--- config.mk ---
export PLATFORM = ihp-sg13g2
export DESIGN_NAME = xm_seq_controller
export DESIGN_NICKNAME = d
export VERILOG_FILES = /design/src/rtl/xm_ctrl_pkg.sv /design/src/rtl/xm_timeout_cnt.sv /design/src/rtl/xm_seq_controller.sv
export SDC_FILE = /design/constraint.sdc
export NUM_CORES = 1
export LEC_CHECK = 0
export ABC_AREA = 0
export BUFFER_PORTS_ARGS = -buffer_cell sg13g2_buf_2
export CORE_AREA = 22 22 85 88
export CTS_CLUSTER_SIZE = 8
export DETAILED_ROUTE_END_ITERATION = 8
export DIE_AREA = 0 0 107 110
export PLACE_DENSITY = 0.71
export SLEW_MARGIN = 15
export SYNTH_ARGS = -nofsm -noshare
export SYNTH_HDL_FRONTEND = slang
export SYNTH_SLANG_ARGS = --single-unit
--- constraint.sdc ---
create_clock -name clk_i -period 1.14 [get_ports clk_i]
set_clock_uncertainty 0.1 [all_clocks]
set_input_delay 0.114 -clock clk_i [delete_from_list [all_inputs] [get_ports clk_i]]
set_output_delay 0.114 -clock clk_i [all_outputs]
set_load 0.02 [all_outputs]
--- src/rtl/xm_ctrl_pkg.sv ---
// Shared encodings for the xm sequencing controller: states, instruction classes,
// mux selects and fault codes.
package xm_ctrl_pkg;

  typedef enum logic [3:0] {
    S_FETCH      = 4'd0,
    S_FETCH_WAIT = 4'd1,
    S_DECODE     = 4'd2,
    S_EXEC       = 4'd3,
    S_MEM_WAIT   = 4'd4,
    S_WRITEBACK  = 4'd5,
    S_SWAP_2     = 4'd6,
    S_FAULT      = 4'd7
  } state_e;

  typedef enum logic [3:0] {
    OP_COND_BR = 4'd0,
    OP_LINK_BR = 4'd1,
    OP_ALU     = 4'd2,
    OP_LOAD    = 4'd3,
    OP_STORE   = 4'd4,
    OP_IMM     = 4'd5,
    OP_SWAP    = 4'd6
  } op_e;

  localparam logic [2:0] WSEL_ALU  = 3'd0;
  localparam logic [2:0] WSEL_PC   = 3'd1;
  localparam logic [2:0] WSEL_MEM  = 3'd2;
  localparam logic [2:0] WSEL_IMM  = 3'd3;
  localparam logic [2:0] WSEL_TEMP = 3'd4;

  localparam logic [1:0] ASEL_PC   = 2'd0;
  localparam logic [1:0] ASEL_BASE = 2'd1;
  localparam logic [1:0] ASEL_OFS  = 2'd2;

  localparam logic [1:0] PSEL_INC  = 2'd0;
  localparam logic [1:0] PSEL_BR   = 2'd1;
  localparam logic [1:0] PSEL_FLT  = 2'd2;

  localparam logic [1:0] FC_NONE    = 2'd0;
  localparam logic [1:0] FC_ILLEGAL = 2'd1;
  localparam logic [1:0] FC_TIMEOUT = 2'd2;

  function automatic logic op_legal(input logic [3:0] op);
    return op <= OP_SWAP;
  endfunction

endpackage

--- src/rtl/xm_timeout_cnt.sv ---
// Wait-cycle counter for bus transfers; expired is raised on the TMO_CYC-th
// consecutive enabled cycle after a clear.
module xm_timeout_cnt #(
  parameter int TMO_CYC = 15
) (
  input  logic clk_i,
  input  logic rst_i,
  input  logic clr,
  input  logic en,
  output logic expired
);

  logic [7:0] cnt;

  always_ff @(posedge clk_i) begin
    if (rst_i || clr)          cnt <= '0;
    else if (en && cnt != 8'hff) cnt <= cnt + 8'd1;
  end

  // cnt holds cycles already spent, so the current cycle is number cnt+1
  assign expired = en && (cnt >= 8'(TMO_CYC - 1));

endmodule

--- src/rtl/xm_seq_controller.sv ---
// Multi-cycle fetch/decode/execute sequencer. Define XM_BUS_TIMEOUT_EN to fault
// on memory acks that do not arrive within TMO_CYC wait cycles.
module xm_seq_controller
  import xm_ctrl_pkg::*;
#(
  parameter int WORD    = 16,
  parameter int LR      = 5,
  parameter int TMO_CYC = 15
) (
  input  logic       clk_i,
  input  logic       rst_i,
  input  logic [3:0] instOp_i,
  input  logic       branchRes_i,
  input  logic [2:0] regAdrA_i,
  input  logic [2:0] regAdrB_i,
  input  logic       memAck_i,
  input  logic       stall_i,
  output logic       memReq_o,
  output logic       memRW_o,
  output logic [1:0] adrSel_o,
  output logic       pcWr_o,
  output logic       irWr_o,
  output logic       regWr_o,
  output logic       tempWr_o,
  output logic       flagsWr_o,
  output logic [1:0] pcSel_o,
  output logic [2:0] regWrSel_o,
  output logic [2:0] regWrAdr_o,
  output logic       fault_o,
  output logic [1:0] faultCode_o,
  output logic [3:0] state_o
);

  if (WORD < 1) begin : g_word_chk
    $error("xm_seq_controller: WORD must be positive");
  end
  if (TMO_CYC < 1 || TMO_CYC > 255) begin : g_tmo_chk
    $error("xm_seq_controller: TMO_CYC must be 1..255");
  end

  state_e     state, nxt;
  op_e        cls;
  logic [1:0] fault_code, flt_code;
  logic       tmo_exp;

`ifdef XM_BUS_TIMEOUT_EN
  logic in_wait;
  assign in_wait = (state == S_FETCH_WAIT) || (state == S_MEM_WAIT);

  xm_timeout_cnt #(.TMO_CYC(TMO_CYC)) u_tmo (
    .clk_i   (clk_i),
    .rst_i   (rst_i),
    .clr     (!in_wait),
    .en      (in_wait),
    .expired (tmo_exp)
  );
`else
  assign tmo_exp = 1'b0;
`endif

  always_ff @(posedge clk_i) begin
    if (rst_i) begin
      state      <= S_FETCH;
      cls        <= OP_COND_BR;
      fault_code <= FC_NONE;
    end else begin
      state <= nxt;
      if (state == S_DECODE && !stall_i) cls <= op_e'(instOp_i);
      if (nxt == S_FAULT) fault_code <= flt_code;
    end
  end

  always_comb begin
    nxt        = state;
    flt_code   = FC_NONE;
    memReq_o   = 1'b0;
    memRW_o    = 1'b0;
    adrSel_o   = ASEL_PC;
    pcWr_o     = 1'b0;
    irWr_o     = 1'b0;
    regWr_o    = 1'b0;
    tempWr_o   = 1'b0;
    flagsWr_o  = 1'b0;
    pcSel_o    = PSEL_INC;
    regWrSel_o = WSEL_ALU;
    regWrAdr_o = regAdrA_i;
    fault_o    = 1'b0;
    unique case (state)
      S_FETCH: begin
        memReq_o = 1'b1;
        pcWr_o   = 1'b1;
        nxt      = S_FETCH_WAIT;
      end
      S_FETCH_WAIT: begin
        memReq_o = 1'b1;
        if (memAck_i) begin
          irWr_o = 1'b1;
          nxt    = S_DECODE;
        end else if (tmo_exp) begin
          nxt      = S_FAULT;
          flt_code = FC_TIMEOUT;
        end
      end
      S_DECODE: begin
        if (!stall_i) begin
          if (op_legal(instOp_i)) nxt = S_EXEC;
          else begin
            nxt      = S_FAULT;
            flt_code = FC_ILLEGAL;
          end
        end
      end
      S_EXEC: begin
        nxt = S_FETCH;
        case (cls)
          OP_COND_BR: begin
            pcSel_o = PSEL_BR;
            pcWr_o  = branchRes_i;
          end
          OP_LINK_BR: begin
            pcWr_o     = 1'b1;
            pcSel_o    = PSEL_BR;
            regWr_o    = 1'b1;
            regWrSel_o = WSEL_PC;
            regWrAdr_o = 3'(LR);
          end
          OP_ALU: begin
            regWr_o   = 1'b1;
            flagsWr_o = 1'b1;
          end
          OP_IMM: begin
            regWr_o    = 1'b1;
            regWrSel_o = WSEL_IMM;
          end
          OP_SWAP: begin
            tempWr_o = 1'b1;
            regWr_o  = 1'b1;
            nxt      = S_SWAP_2;
          end
          OP_LOAD, OP_STORE: begin
            memReq_o = 1'b1;
            adrSel_o = ASEL_OFS;
            memRW_o  = (cls == OP_STORE);
            nxt      = S_MEM_WAIT;
          end
          default: nxt = S_FETCH;
        endcase
      end
      S_MEM_WAIT: begin
        memReq_o = 1'b1;
        adrSel_o = ASEL_OFS;
        memRW_o  = (cls == OP_STORE);
        if (memAck_i) begin
          nxt = (cls == OP_LOAD) ? S_WRITEBACK : S_FETCH;
        end else if (tmo_exp) begin
          nxt      = S_FAULT;
          flt_code = FC_TIMEOUT;
        end
      end
      S_WRITEBACK: begin
        regWr_o    = 1'b1;
        regWrSel_o = WSEL_MEM;
        regWrAdr_o = regAdrB_i;
        nxt        = S_FETCH;
      end
      S_SWAP_2: begin
        regWr_o    = 1'b1;
        regWrSel_o = WSEL_TEMP;
        regWrAdr_o = regAdrB_i;
        nxt        = S_FETCH;
      end
      S_FAULT: begin
        fault_o    = 1'b1;
        regWr_o    = 1'b1;
        regWrSel_o = WSEL_PC;
        regWrAdr_o = 3'(LR);
        pcWr_o     = 1'b1;
        pcSel_o    = PSEL_FLT;
        nxt        = S_FETCH;
      end
      default: nxt = S_FETCH;
    endcase
  end

  // The latched cause is only visible while the fault pulse is up
  assign faultCode_o = (state == S_FAULT) ? fault_code : FC_NONE;
  assign state_o     = state;

endmodule

==> results.json, run 1 <==
{
  "path_clk_slew_ns": 0.05,
  "drtIter0Drc": 69,
  "io_buffers": 35,
  "grt_use_total": 0.0474,
  "grt_pass1_wl_um": 6020,
  "dieArea_um2": 11800,
  "worst_ep_arrival_time_ns": 0.98,
  "fp-row-count": 17,
  "hp-start": "rst_i",
  "route.metal3.wl_um": 1680,
  "worstMarginPinSlew_ns": 0.170,
  "p_leak_nw": 134,
  "violations": "setup timing",
  "finalNetCount": 192,
  "drive_gt1_frac": 0.429,
  "relSlewSlack": 0.932,
  "critical_path_class": "reg2out",
  "fin_crit_sh": 1.05,
  "dieHeight_um": 110,
  "swShare": 0.235,
  "power_density_nw_per_um2": 333,
  "tap_cells": 0,
  "area_delta_synth_final_pct": 56.6,
  "dp_slack_ns": -0.00302,
  "crit_path_cell_trace": "buf_1 > inv_1 > nor2_1 > a22oi_1 > o21ai_1 > buf_2",
  "synthFlopType": "dfrbpq_1",
  "final_common_cell": "buf_2",
  "hpwl_um": 3180,
  "pwr-share-seq": 0.579,
  "grt_overflow_total": 0,
  "drcViolationCount": 0,
  "synth_cells": 102,
  "h-tree-depth": 1,
  "drv_fanout": 0,
  "min_path_type": "in2reg",
  "io_pins": 39,
  "final_antenna_net_count": 0,
  "hold_viol": 0,
  "r2r-start": "state_o[0]",
  "wl_metal4_um": 112,
  "synth_cell_types": 30,
  "layout_common_cells": "47 x buf_2, 18 x buf_1, 11 x o21ai_1",
  "crit_start": "state_o[1]",
  "fillers": 246,
  "p_total_mw": 0.690,
  "layout_min_cycle_time_ns": 1.20,
  "core_area_um2": 4040,
  "synth_area_um2": 1320,
  "max_freq_mhz": 834,
  "wl_metal2_um": 2430,
  "fin_ws_ns": -0.0588,
  "via_per_inst": 5.52,
  "pwr-share-comb": 0.261,
  "critPathMaxStageDelay_ns": 0.21,
  "ys_seq_area_frac": 0.296,
  "avgSynthCellArea_um2": 13.0,
  "vias": 966,
  "crit_fanout": 6,
  "synth_seq_cells": 8,
  "die_x_um": 107,
  "finalSetupViolations": 10,
  "insertion_delay_ns": 0.15,
  "gp_congestion": 0.541,
  "drv_slew": 0,
  "grt_setup_unrepaired": "true",
  "clk_path_buf_depth": 2,
  "antenna_found_initial": 0,
  "cp_slowest_cell": "dfrbpq_2",
  "wirelength_um": 4220,
  "wl_per_cell_um": 24.1,
  "worstPathRequired_ns": 0.93,
  "p_clk_frac": 0.160,
  "cts.sinks": 8,
  "p_switching_mw": 0.162,
  "end_kind": "output pin",
  "status": "complete, but fails checks",
  "diodes": 0,
  "p_int_mw": 0.528,
  "root_buffer": "buf_2",
  "ir_drop_mv": 3.37,
  "start_kind": "register",
  "regArea_um2": 403,
  "first_pass_iters": 4,
  "postCtsHoldBufs": 0,
  "initial_utilization": 0.328,
  "cts_tree": "done",
  "synth_warnings": 1,
  "multi_input_area_um2": 856,
  "grt_max_degree": 9,
  "cap_viol_max_count": 0,
  "grt_pass1_vias": 919,
  "cts_buffers": 3,
  "tns_ns": -0.351
}
repair_timing:
action | in CTS | in global routing
resized for setup | 18 | 15
pin swaps | 9 | 12
setup endpoints to repair | 16 | 22
hold endpoints to repair | 0 | 0
setup buffers | 15 | 8
Yosys cell counts (all sizes together), types with 4 or more instances:
cell | count | area, um2
nand2b | 9 | 87.1
nand3 | 4 | 36.3
nor2b | 6 | 54.4
nand2 | 6 | 43.5
mux2 | 5 | 90.7
o21ai | 11 | 99.8
nor2 | 7 | 50.8
buf | 8 | 83.5
dfrbpq | 8 | 392
a21oi | 7 | 63.5
nor3 | 5 | 52.6
inv | 7 | 38.1
power by group through the flow:
stage	logic [mW]	registers [mW]	clock network [mW]
finish	0.180	0.399	0.111
global route	0.196	0.399	0.124
CTS	0.164	0.399	0.114
detailed placement	0.145	0.403	0
global placement	0.141	0.403	0
floorplan	0.0883	0.404	0
layer usage:
layer,track usage,up-vias,part of all wire
Metal5,0,-,0
Metal4,0,0,0.027
Metal3,0.0669,30,0.40
Metal2,0.129,444,0.58
Metal1,-,492,-
flip-flops by register name, indices dropped and copies added (netlist names):
name and flops:
cls 4, fault_code 1, state_o 3
final timing paths:
| path | end | depth (start not counted) | slack (ns) |
|---|---|---|---|
| setup / recovery | regWrAdr_o[1] | 6 | -0.06 |
| hold / removal | cls[2] | 2 | 0.04 |
| setup reg to reg | cls[1] | 6 | 0.04 |
| hold reg to reg | fault_code[0] | 2 | 0.19 |
cell type report:
type / instances / area share
inverters: 7 / 0.0192
multi-input cells: 77 / 0.413
flip-flops and latches: 8 / 0.194
repair buffers: 69 / 0.322
clock buffers: 3 / 0.0131
tie cells: 11 / 0.0385
worst max-delay path: cells and delay by family (launching register included):
family / cells / cell delay [ns]
compound gates: 2 / 0.14
flops: 1 / 0.21
simple gates: 1 / 0.15
buf+inv: 3 / 0.33
cells by family (layout without fill, tap and decap cells):
family | after synthesis | in the layout | share of synthesized area
simple gates | 48 | 48 | 0.352
compound gates | 24 | 24 | 0.181
buf+inv | 15 | 79 | 0.0918
flops | 8 | 8 | 0.296
mux | 5 | 5 | 0.0685
other cells | 2 | 11 | 0.0110
metrics by stage:
stage	cells	util	hold slack (ns)	instance area, um2
after CTS	168	0.476	0.0363	1920
final	175	0.513	0.0435	2070
after detailed placement	150	0.424	0.177	1710
after floorplan	111	-	0.0667	1390
after global routing	175	0.513	0.0492	2070
after global placement	150	0.424	0.179	1710
(Power assumes the default switching activity.)
==> inputs of run 2 (changes only) <==
--- a/config.mk
+++ b/config.mk
@@ -12,6 +12,7 @@
 export DETAILED_ROUTE_END_ITERATION = 8
 export DIE_AREA = 0 0 107 110
 export PLACE_DENSITY = 0.71
+export SETUP_SLACK_MARGIN = 0.02
 export SLEW_MARGIN = 15
 export SYNTH_ARGS = -nofsm -noshare
 export SYNTH_HDL_FRONTEND = slang
==> constraint.sdc (replaced) <==
create_clock -name clk_i -period 1.3 [get_ports clk_i]
set_clock_uncertainty 0.1 [all_clocks]
set_input_delay 0.13 -clock clk_i [delete_from_list [all_inputs] [get_ports clk_i]]
set_output_delay 0.13 -clock clk_i [all_outputs]
set_load 0.02 [all_outputs]
==> results.json, run 2 (synthesized netlist as in run 1, its figures left out) <==
{
  "vias": 888,
  "area_delta_synth_final_pct": 40.0,
  "fillers": 271,
  "wirelength_um": 3820,
  "grt_pass1_wl_um": 5350,
  "worstPathRequired_ns": 1.07,
  "finalNetCount": 179,
  "relSlewSlack": 0.892,
  "drive_gt1_frac": 0.358,
  "drv_slew": 0,
  "start_kind": "register",
  "finalSetupViolations": 0,
  "dieHeight_um": 110,
  "drv_fanout": 0,
  "hold_viol": 0,
  "setup.worst_path.end": "memReq_o",
  "path_depth": 5,
  "root_buffer": "buf_2",
  "wl_per_cell_um": 23.6,
  "final_antenna_net_count": 0,
  "largest_reg_flops": 4,
  "tap_cells": 0,
  "diodes": 0,
  "drcViolationCount": 0,
  "crit_fanout": 7,
  "end_kind": "output pin",
  "status": "finished clean",
  "r2r_cells": 5,
  "hpwl_um": 3060,
  "max_freq_mhz": 801,
  "r2r-start": "state_o[2]",
  "top_register": "cls",
  "crit_start": "cls[2]",
  "via_per_inst": 5.48,
  "placed_cells": 146,
  "reg2reg_slack_ns": 0.14,
  "power_density_nw_per_um2": 314,
  "path_delay_family": "compound AO/OA/AOI/OAI gates",
  "core_area_um2": 4040,
  "antenna_found_initial": 0,
  "first_pass_iters": 4,
  "crit_path_cell_trace": "nand2b_1 > o21ai_1 > a21o_1 > or2_1 > buf_2",
  "io_pins": 39,
  "layout_common_cells": "43 x buf_2, 16 x buf_1, 11 x o21ai_1",
  "wl_metal2_um": 2170,
  "fin_crit_sh": 0.960,
  "wl_metal4_um": 92,
  "io_buffers": 35,
  "cap_viol_max_count": 0,
  "tns_ns": 0,
  "drtIter0Drc": 65,
  "final_area_um2": 1850,
  "grt_setup_unrepaired": "true",
  "path_clk_slew_ns": 0.05,
  "insertion_delay_ns": 0.15,
  "cp_slowest_cell": "dfrbpq_1",
  "critPathMaxStageDelay_ns": 0.27,
  "holdWs_ns": 0.0606,
  "p_leak_nw": 142,
  "cp_num_buf_inv": 1,
  "layoutNonFillerInstCount": 162,
  "clk_path_buf_depth": 2,
  "h-tree-depth": 1,
  "fp-row-count": 17,
  "grt_use_total": 0.0419,
  "min_path_type": "in2reg",
  "postCtsHoldBufs": 0,
  "final_common_cell": "buf_2",
  "grt_max_degree": 9,
  "cts_buffers": 3,
  "reg2reg_to": "cls[2]",
  "gp_congestion": 0.538,
  "worstMarginPinSlew_ns": 0.270,
  "cts.sinks": 8,
  "initial_utilization": 0.328,
  "ir_drop_mv": 2.36,
  "utilization": 0.459,
  "die_x_um": 107,
  "cts_tree": "done",
  "grt_pass1_vias": 823,
  "critical_path_class": "reg2out",
  "dpl_cell_area_um2": 1680,
  "routed.top_layer": "Metal4",
  "route.metal3.wl_um": 1570,
  "grt_overflow_total": 0,
  "dieArea_um2": 11800,
  "worst_ep_arrival_time_ns": 1.02,
  "layout_min_cycle_time_ns": 1.25
}
==> run 2: cell types whose count changed in the layout (fill, tap and decap cells not counted), moves of 2 or more <==
cell and change:
a21oi_1 +3, a21oi_2 -3, buf_1 -2, buf_2 -4, buf_4 -3, buf_8 -4
==> run 2: worst reg2reg max path, stage delays in order, from the launching register on <==
cell	delay [ns]
dfrbpq_2	0.20
buf_1	0.09
buf_1	0.11
nor3_2	0.25
mux2_1	0.22
nor2b_1	0.07
==> run 2: area by class of cell <==
type                    count  area (um2)  area share
multi-input cells          77         827       0.446
repair buffers             56         479       0.258
flip-flops and latches      8         401       0.216
tie cells                  11        79.8      0.0431
inverters                   7        39.9      0.0215
clock buffers               3        27.2      0.0147
==> run 2: stage by stage <==
stage | setup WS, ns | total power, mW
2_1_floorplan | 0.129 | 0.432
3_3_place_gp | 0.159 | 0.476
3_5_place_dp | 0.138 | 0.478
4_1_cts | 0.0209 | 0.580
5_1_grt | -0.0381 | 0.605
6_report | 0.0523 | 0.582
==> run 2: timing repair <==
action                     CTS  global route
setup buffers                0            13
setup endpoints to repair   10            12
pin swaps                    0             4
resized for setup            7             9
==> run 2: layer usage <==
metal	up-vias	global-route usage
Metal3	18	0.0621
Metal1	464	-
Metal5	-	0
Metal2	406	0.111
Metal4	0	0
==> run 2: report_power, final <==
part           switching [mW]  internal [mW]
registers             0.00680          0.344
clock network          0.0499         0.0456
logic                  0.0768         0.0593
==> run 2: worst min-delay path by stage <==
stage / slack, ns / start / cells after the start / to
3_3_place_gp: 0.17 / fault_code[0] / 2 / fault_code[0]
6_report: 0.06 / rst_i / 2 / cls[0]
4_1_cts: 0.05 / rst_i / 2 / cls[0]
5_1_grt: 0.05 / rst_i / 2 / cls[0]
2_1_floorplan: 0.08 / rst_i / 1 / state_o[0]
3_5_place_dp: 0.18 / fault_code[0] / 2 / fault_code[0]
==> inputs of run 3 (changes only) <==
--- a/config.mk
+++ b/config.mk
@@ -12,7 +12,7 @@
 export DETAILED_ROUTE_END_ITERATION = 8
 export DIE_AREA = 0 0 107 110
 export PLACE_DENSITY = 0.71
-export SETUP_SLACK_MARGIN = 0.02
+export SETUP_SLACK_MARGIN = 0.4
 export SLEW_MARGIN = 15
 export SYNTH_ARGS = -nofsm -noshare
 export SYNTH_HDL_FRONTEND = slang
==> results.json, run 3 (synthesized netlist as in run 1, its figures left out) <==
{
  "diodes": 0,
  "vias": 990,
  "grt_overflow_total": 0,
  "p_clk_frac": 0.170,
  "via_per_inst": 5.32,
  "worstPathRequired_ns": 1.07,
  "dpl_cell_area_um2": 1710,
  "drv_fanout": 0,
  "final_antenna_net_count": 0,
  "cts_buffers": 3,
  "dieHeight_um": 110,
  "largest_reg_flops": 4,
  "dieArea_um2": 11800,
  "holdWs_ns": 0.0613,
  "grt_pass1_wl_um": 6340,
  "violations": "setup timing",
  "drcViolationCount": 0,
  "final_common_cell": "buf_2",
  "fp-row-count": 17,
  "finalSetupViolations": 1,
  "drtIter0Drc": 68,
  "p_total_mw": 0.645,
  "grt_pass1_vias": 962,
  "pwr-share-comb": 0.287,
  "start_kind": "register",
  "grt_setup_unrepaired": "true",
  "grt_max_degree": 9,
  "p_switching_mw": 0.152,
  "min_path_type": "in2reg",
  "gp_congestion": 0.550,
  "layoutNonFillerInstCount": 186,
  "io_pins": 39,
  "h-tree-depth": 1,
  "cts.sinks": 8,
  "finalNetCount": 202,
  "fin_ws_ns": -0.00442,
  "area_delta_synth_final_pct": 78.8,
  "utilization": 0.586,
  "end_kind": "output pin",
  "antenna_found_initial": 0,
  "relSlewSlack": 0.938,
  "worst_ep_arrival_time_ns": 1.07,
  "io_buffers": 35,
  "hpwl_um": 2990,
  "clk_path_buf_depth": 2,
  "initial_utilization": 0.328,
  "core_area_um2": 4040,
  "crit_fanout": 4,
  "die_x_um": 107,
  "cts_tree": "done",
  "worstMarginPinSlew_ns": 0.155,
  "final_area_um2": 2370,
  "critical_path_class": "reg2out",
  "grt_use_total": 0.0500,
  "wirelength_um": 4470,
  "ir_drop_mv": 2.30,
  "first_pass_iters": 4,
  "pwr-share-seq": 0.544,
  "p_int_mw": 0.493,
  "swShare": 0.236,
  "wl_per_cell_um": 24.0,
  "insertion_delay_ns": 0.15,
  "layout_common_cells": "36 x buf_2, 29 x buf_1, 17 x buf_8",
  "p_leak_nw": 127,
  "status": "complete, but fails checks",
  "cap_viol_max_count": 0,
  "drv_slew": 0,
  "tap_cells": 0,
  "max_freq_mhz": 767,
  "drive_gt1_frac": 0.457,
  "top_register": "cls",
  "root_buffer": "buf_2",
  "power_density_nw_per_um2": 272,
  "tns_ns": -0.00442,
  "path_clk_slew_ns": 0.05,
  "hold_viol": 0,
  "layout_min_cycle_time_ns": 1.30,
  "fin_crit_sh": 1.00,
  "dp_slack_ns": 0.123,
  "placed_cells": 144,
  "fillers": 219
}
[run 3: worst paths after layout]
check	startpoint	endpoint	slack [ns]	depth (start not counted)
worst max-delay path	cls[1]	regWrAdr_o[0]	-0.004	6
worst min-delay path	rst_i	cls[3]	0.06	2
worst min register to register	fault_code[0]	fault_code[0]	0.20	2
worst max register to register	cls[3]	state_o[1]	0.13	9
[run 3: worst max-delay path, cell delays in order, from the launching register on]
cell and delay (ns):
dfrbpq_2 0.21, nand2b_2 0.12, nor4_2 0.18, buf_1 0.13
nor3_1 0.04, a221oi_1 0.10, buf_2 0.14
[run 3: metal layers]
layer	wire [um]	vias up	part of all wire	track usage
Metal1	-	511	-	-
Metal5	0	-	0	0
Metal2	2530	451	0.57	0.136
Metal3	1810	28	0.40	0.0697
Metal4	126	0	0.028	0.00163
[run 3: final cells by class]
class | count | area (um2) | share of cell area
Clock buffer | 4 | 34.5 | 0.0146
Inverter | 7 | 43.5 | 0.0184
Multi-Input combinational cell | 77 | 887 | 0.375
Sequential cell | 8 | 405 | 0.171
Tie cell | 11 | 79.8 | 0.0337
Timing Repair Buffer | 79 | 918 | 0.388
[run 3: what timing repair did]
action | CTS | global route
gates cloned | 0 | 0
pin swaps | 9 | 13
endpoints found under the hold margin | 0 | 0
hold buffers | 0 | 0
setup buffers | 31 | 7
endpoints found under the setup margin | 27 | 28
gates resized for setup | 33 | 14
[run 3: power groups by stage]
stage                     Combinational (mW)  Clock [mW]  Sequential (mW)
final                                  0.185       0.109            0.350
after global routing                   0.197       0.121            0.350
after CTS                              0.160       0.109            0.350
after detailed placement               0.125           0            0.355
after global placement                 0.122           0            0.355
after floorplan                       0.0807           0            0.357
